===== src/rtl/bcd2bin_seq_pkg.sv =====
// bcd2bin_seq_pkg: shared BCD constants, FSM state encodings and digit helper
// used by the sequential BCD-to-binary converter.
package bcd2bin_seq_pkg;
    localparam int DIGIT_W = 4;
    localparam logic [DIGIT_W-1:0] BCD_MAX = 4'd9;
    localparam logic [1:0] ST_IDLE  = 2'd0;
    localparam logic [1:0] ST_CHECK = 2'd1;
    localparam logic [1:0] ST_RUN   = 2'd2;
    localparam logic [1:0] ST_FIN   = 2'd3;

    function automatic logic digit_bad(input logic [DIGIT_W-1:0] d);
        return d > BCD_MAX;
    endfunction
endpackage


===== src/rtl/bcd_mac10.sv =====
// bcd_mac10: combinational acc*10 + digit, built from two shifts and adds.
module bcd_mac10 #(
    parameter int ACC_W = 20
) (
    input  logic [ACC_W-1:0] acc,
    input  logic [3:0]       digit,
    output logic [ACC_W-1:0] result
);
    assign result = (acc << 3) + (acc << 1) + ACC_W'(digit);
endmodule


===== src/rtl/bcd2bin_seq.sv =====
// bcd2bin_seq: sequential BCD-to-binary converter, one digit per clock, MS digit
// first, with saturation on overflow and error flag on non-decimal digits.
module bcd2bin_seq
    import bcd2bin_seq_pkg::*;
#(
    parameter int NDIGITS = 5,
    parameter int WIDTH   = 16
) (
    input  logic                       CLOCK_50,
    input  logic                       rst_n,
    input  logic                       start,
    input  logic [DIGIT_W*NDIGITS-1:0] bcd_in,
    output logic                       busy,
    output logic                       done,
    output logic [WIDTH-1:0]           bin_out,
    output logic                       ovf,
    output logic                       err
);
    localparam int ACC_W = DIGIT_W * NDIGITS;
    localparam int IDX_W = NDIGITS > 1 ? $clog2(NDIGITS) : 1;

    logic [1:0]         state;
    logic [ACC_W-1:0]   bcd_r;
    logic [ACC_W-1:0]   acc;
    logic [ACC_W-1:0]   acc_next;
    logic [IDX_W-1:0]   idx;
    logic [DIGIT_W-1:0] digit;
    logic               bad;
    logic               over;

    assign digit = bcd_r[idx*DIGIT_W +: DIGIT_W];
    assign over  = |(acc >> WIDTH);

    always_comb begin
        bad = 1'b0;
        for (int i = 0; i < NDIGITS; i++)
            bad = bad | digit_bad(bcd_r[i*DIGIT_W +: DIGIT_W]);
    end

    bcd_mac10 #(.ACC_W(ACC_W)) u_mac (
        .acc   (acc),
        .digit (digit),
        .result(acc_next)
    );

    // busy is registered so it stays high through the done cycle and can
    // carry straight into the next conversion when start is held.
    always_ff @(posedge CLOCK_50 or negedge rst_n) begin
        if (!rst_n) begin
            state   <= ST_IDLE;
            busy    <= 1'b0;
            done    <= 1'b0;
            bin_out <= '0;
            ovf     <= 1'b0;
            err     <= 1'b0;
            acc     <= '0;
            idx     <= '0;
            bcd_r   <= '0;
        end else begin
            case (state)
                ST_IDLE: begin
                    done <= 1'b0;
                    busy <= start;
                    if (start) begin
                        bcd_r <= bcd_in;
                        acc   <= '0;
                        idx   <= IDX_W'(NDIGITS - 1);
                        state <= ST_CHECK;
                    end
                end
                ST_CHECK: begin
                    if (bad) begin
                        state <= ST_FIN;
                    end else begin
                        acc   <= ACC_W'(digit);
                        idx   <= idx - 1'b1;
                        state <= idx == '0 ? ST_FIN : ST_RUN;
                    end
                end
                ST_RUN: begin
                    acc   <= acc_next;
                    idx   <= idx - 1'b1;
                    state <= idx == '0 ? ST_FIN : ST_RUN;
                end
                default: begin
                    done    <= 1'b1;
                    err     <= bad;
                    ovf     <= !bad && over;
                    bin_out <= bad ? '0 : over ? '1 : WIDTH'(acc);
                    state   <= ST_IDLE;
                end
            endcase
        end
    end
endmodule


===== config.mk =====
export PLATFORM = asap7
export DESIGN_NAME = bcd2bin_seq
export DESIGN_NICKNAME = d
export VERILOG_FILES = /design/src/rtl/bcd2bin_seq_pkg.sv /design/src/rtl/bcd_mac10.sv /design/src/rtl/bcd2bin_seq.sv
export SDC_FILE = /design/constraint.sdc
export NUM_CORES = 1
export LEC_CHECK = 0
export BUFFER_PORTS_ARGS = -buffer_cell BUFx2_ASAP7_75t_R
export CAP_MARGIN = 20
export CELL_PAD_IN_SITES_DETAIL_PLACEMENT = 0
export CELL_PAD_IN_SITES_GLOBAL_PLACEMENT = 1
export CORE_MARGIN = 1.5
export CORE_UTILIZATION = 44
export CORNER = BC
export DETAILED_ROUTE_END_ITERATION = 6
export HOLD_SLACK_MARGIN = 8.0
export PLACE_DENSITY_LB_ADDON = 0.1
export SYNTH_ARGS = -nofsm -noshare
export SYNTH_HDL_FRONTEND = slang
export SYNTH_SLANG_ARGS = --single-unit

===== constraint.sdc =====
# times in ps, capacitances in fF
create_clock -name CLOCK_50 -period 471 [get_ports CLOCK_50]
set_clock_uncertainty 10 [all_clocks]
set_input_delay 0 -clock CLOCK_50 [delete_from_list [all_inputs] [get_ports CLOCK_50]]
set_output_delay 0 -clock CLOCK_50 [all_outputs]
set_load 2 [all_outputs]

# Word level (Yosys, flattened, before mapping)
# Cells that the tools add are included.
# word_totals
register_bits	65
input_bits	23
output_inout_bits	20
wordCells	49
# op_classes
addsub	3
n_lt_le_gt_ge	5
n_eq_ne	4
shifts	1
n_mux	13
bitwise_logic	4
reduce_logical	10
# ops
cell	n
$pmux W20 S3	1
$mux W20	2
$mux W16	2
$add A20 B20 Y20	1
$add A20 B4 Y20	1
$gt A4 B4 Y1 const B	5
$shiftx A20 B6 Y4	1
$pmux W3 S3	1
$mux W3	2
$pmux W2 S3	1
$ne A2 B2 Y1 const B	2
$or A1 B1 Y1	4
$reduce_or A4 Y1	1
$logic_not A3 Y1	1
$reduce_and A3 Y1	1
$reduce_bool A3 Y1	1
$reduce_or A3 Y1	1
$sub A3 B1 Y3 const B	1
$eq A2 B1 Y1 const B	1
$eq A2 B2 Y1 const B	1
$logic_not A2 Y1	1
$mux W1	2
$mux W2	1
$pmux W1 S2	1
other kinds (4)	4

# Longest topological paths before layout
# logic_depth
depth_word	7
mapped_depth	19
ltp_nobuf	18

# By module
# From an unflattened synthesis, not the netlist that was laid out.
# hier_totals
hier_cells	598
hier_area_um2	77.172
# modules_own_cells
mod	instances	cells_per_inst	area_per_inst_um2	seq_area_each_um2
bcd2bin_seq	1	302	46.233	24.640
bcd_mac10	1	296	30.939	0.000

# Least setup slack after synthesis
# OpenSTA, ideal clock, no wires.
# synth_path
kind	register to register
start	register idx[1]
end	register acc[16]
setup_ps	5.7
t_arrival_ps	495.8
required_ps	455.3
slack_ps	-40.5
stages_incl_launch_ff	20
n_path_buf	3
period_less_slack_ps	511.5
path_cell_list	DFFASRHQNx1 > BUFx3 > BUFx2 > OA211x2 > AO21x1 > AO32x1 > BUFx2 > FAx1 > INVx1 > FAx1 > MAJx2 > OA21x2 > AO32x1 > AND2x2 > AO32x1 > AND3x2 > OA22x2 > OA211x2 > OR3x1 > AO32x1
# synth_via
elab_chain_len	3
# synth_lines
item	line	rtl
from (decl)	bcd2bin_seq.sv:26	logic [IDX_W-1:0] idx;
from (signal assigned)	bcd2bin_seq.sv:67	idx <= IDX_W'(NDIGITS - 1);
from (signal assigned)	bcd2bin_seq.sv:76	idx <= idx - 1'b1;
from (signal assigned)	bcd2bin_seq.sv:82	idx <= idx - 1'b1;
$shiftx A20 B6 Y4	bcd2bin_seq.sv:31	assign digit = bcd_r[idx*DIGIT_W +: DIGIT_W];
$add A20 B4 Y20	bcd_mac10.sv:9	assign result = (acc << 3) + (acc << 1) + ACC_W'(digit);
$pmux W20 S3	bcd2bin_seq.sv:60	case (state)
to (signal assigned)	bcd2bin_seq.sv:75	acc <= ACC_W'(digit);
to (signal assigned)	bcd2bin_seq.sv:81	acc <= acc_next;
to (decl)	bcd2bin_seq.sv:24	logic [ACC_W-1:0] acc;
# No other way between the ends.
# A chain may end at the register's enable or synchronous reset.

# Worst setup path in the final report
# Ends and elaborated chain as after synthesis.

==> results_dict.tcl <==
set metrics [dict create \
    die_x_um 16.1 \
    ff2ff_setup_slack_ps -4 \
    dp_hpwl_mm 1.16 \
    drt_iter0_markers 108 \
    synth_cell_types 37 \
    min_path_type "primary input to asynchronous set/reset pin" \
    yosysSeqAreaShare_pct 32.7 \
    numCtsBuffers 9 \
    clockBufferDepth 2 \
    netlist_area_um2 75.2 \
    ir_drop_mv 3.63 \
    port_buffers 42 \
    synth.area.top_cells "DFFASRHQNx1, AO21x1, XNOR2x2, NAND2x1, OA21x2" \
    setup_viol 3 \
    routabilityCongestion 0.565 \
    status "finished, violations left" \
    power_per_cell_area_mw_per_mm2 18000 \
    required_ps 505 \
    synthSimpleGateAreaFrac_pct 23.5 \
    synth-main-ff-cell "DFFASRHQNx1" \
    die_h_um 16.1 \
    synth_fa_ha_area_share_pct 2.29 \
    power.total_mw 1.66 \
    leakagePower_nw 52.4 \
    avgSynthCellArea_um2 0.127 \
    grt_usage_pct 8.01 \
    rsz0062_at_grt "true" \
    h-tree-depth 3 \
    cp-startpoint "idx[1]$_DFFE_PN0P_" \
    synth_most_common_cell "AO21x1" \
    worstReg2RegStart "idx[1]$_DFFE_PN0P_" \
    drc 0 \
    netlist_instances 591 \
    grt_max_degree 46 \
    grt_pass1_vias 5735 \
    areaGrowthSynthToFinish_pct 22.6 \
    clock_sinks 65 \
    crit_fanout 5 \
    routedWlPerCell_um 1.89 \
    tightest_slew_ps 194 \
    synth_compound_area_share_pct 24.5 \
    max_cap_violations 0 \
    slew_headroom_pct 39.3 \
    finalWorstSetupSlack_ps -3.67 \
    start_kind "flip-flop" \
    clk_pin_slew_ps 17 \
    ant_nets 0 \
    initial_core_util_pct 45.6 \
    setup_tns_ps -5.76 \
    clock-root-buffer "BUFx4" \
    drive_gt1_share_pct 43.1 \
    worstPathArrival_ps 509 \
    grt_pass1_wl_mm 2.76 \
    antenna_cells 0 \
    core_area_um2 165 \
    finalCritPeriodShare_pct 101 \
    pre_cts_ws_ps -8.46 \
    r2r-end "acc[16]$_DFFE_PN0P_" \
    end_kind "flip-flop" \
    synth_top_area_share_pct 32.7 \
    clk_latency_ps 48 \
    synth-xor-area-share_pct 8.78 \
    synth_comb_area_leader "compound AO/OA/AOI/OAI gates" \
    first_pass_iters 4 \
    fmax_ghz 2.11 \
    fin_crit_ps 475 \
    synth_area_leader_cell "DFFASRHQNx1" \
    critPathKind "flip-flop to flip-flop" \
    reg2reg_depth 17 \
    stdcell_area_um2 92.2 \
    viasPerCell 6.67 \
    drv_slew 0 \
    yosysWarnings 1 \
    cts_tree "built" \
    grt_overflow 0 \
    nets 826 \
    dieArea_um2 258 \
    synthArstFlopShare_pct 100 \
    routed_wl_mm 1.70 \
    vias 6004 \
    synth_common_cells "AO21x1, DFFASRHQNx1, INVx1, NAND2x1, NOR2x1" \
    placed_cell_area_um2 81.9 \
    failed_checks "negative setup slack" \
    rows 47 \
    io_pins 43 \
    synth_seq_cells 65 \
    hold_viol 0 \
]
[power by group]
| part | internal, mW | switching, mW | total [mW] |
|---|---|---|---|
| clock network | 0.0564 | 0.0887 | 0.145 |
| registers | 0.330 | 0.126 | 0.455 |
| logic | 0.572 | 0.492 | 1.06 |
[worst max-delay path, cell delays in order (launching register included)]
cell and delay (ps):
DFFASRHQNx1 54, NAND2x1 8, OA211x2 26, AO21x1 16
AO32x1 29, FAx1 56, INVx1 22, FAx1 29
OR2x2 23, AO21x2 19, AO32x1 26, AND2x2 17
AO32x1 27, AND3x2 17, OA22x2 21, OA211x2 29
OR3x1 20, AO32x1 21
[state kept, by name (all words and copies together) (netlist names)]
signal	flops
bcd_r	20
err	1
idx	3
bin_out	16
ovf	1
done	1
acc	20
state	2
busy	1
[worst max path at each step]
stage	cells after the start	end	slack, ps
2_1_floorplan	19	acc[16]$_DFFE_PN0P_	-13
3_3_place_gp	17	acc[16]$_DFFE_PN0P_	-0.7
3_5_place_dp	17	acc[16]$_DFFE_PN0P_	-8
4_1_cts	17	acc[14]$_DFFE_PN0P_	-3
5_1_grt	17	acc[16]$_DFFE_PN0P_	-16
6_report	17	acc[16]$_DFFE_PN0P_	-4
[per-layer routing]
metal  track usage [%]  up-vias  wire length [µm]
M1                   -     2352                 -
M2                16.3     3355               619
M3                18.4      251               942
M4                1.50       46                91
M5                2.20        0                49
M6                   0        0                 0
M7                   0        -                 0
[area by class of cell]
| type | instances | area [µm²] |
|---|---|---|
| multi-input cells | 419 | 44.4 |
| inverters | 65 | 2.84 |
| flip-flops and latches | 65 | 24.6 |
| tie cells | 65 | 2.84 |
| fillers | 880 | 72.9 |
| repair buffers | 176 | 13.2 |
| clock buffers | 10 | 0.991 |
| well taps | 94 | 2.74 |
| clock inverters | 6 | 0.510 |
[cell families (layout without fill, tap and decap cells)]
| group | count (synthesis) | after routing |
|---|---|---|
| other cells | 1 | 65 |
| flops | 65 | 65 |
| xor+xnor | 41 | 41 |
| simple gates | 196 | 196 |
| compound gates | 170 | 170 |
| buf+inv | 106 | 257 |
| fa+ha+maj | 12 | 12 |
[per-stage QoR]
step	cells	util [%]	hold slack, ps
after floorplan	655	-	-26.9
final	900	55.8	5.62
after global placement	765	49.6	4.75
after CTS	897	55.7	8.79
after global routing	900	55.8	10.9
after detailed placement	765	49.6	4.93
[cell usage in the layout (no fill, tap or decap), types with 5 or more instances in the layout]
master	Yosys	layout
AO21x1	69	69
TIEHIx1	1	65
AO31x2	5	5
NOR2x1	43	43
AO32x1	16	16
AND3x1	13	13
NAND2x1	46	46
OR2x2	22	22
AO221x1	7	7
XNOR2x2	35	35
INVx1	65	65
OA21x2	38	38
OA211x2	12	12
DFFASRHQNx1	65	65
AND4x1	9	9
OR4x1	6	6
AND2x2	21	21
BUFx2	35	152
BUFx4	0	9
BUFx3	2	24
MAJx2	10	10
OAI21x1	9	9
OR3x1	30	30
[what timing repair did]
| item | 4_1_cts | 5_1_grt |
|---|---|---|
| resized for setup | 0 | 1 |
| setup buffers | 7 | 3 |
| hold buffers | 109 | 0 |
| setup endpoints to repair | 3 | 4 |
| endpoints found under the hold margin | 107 | 0 |
| pin swaps | 8 | 4 |
No activity file was read; power rests on OpenSTA's default activity.
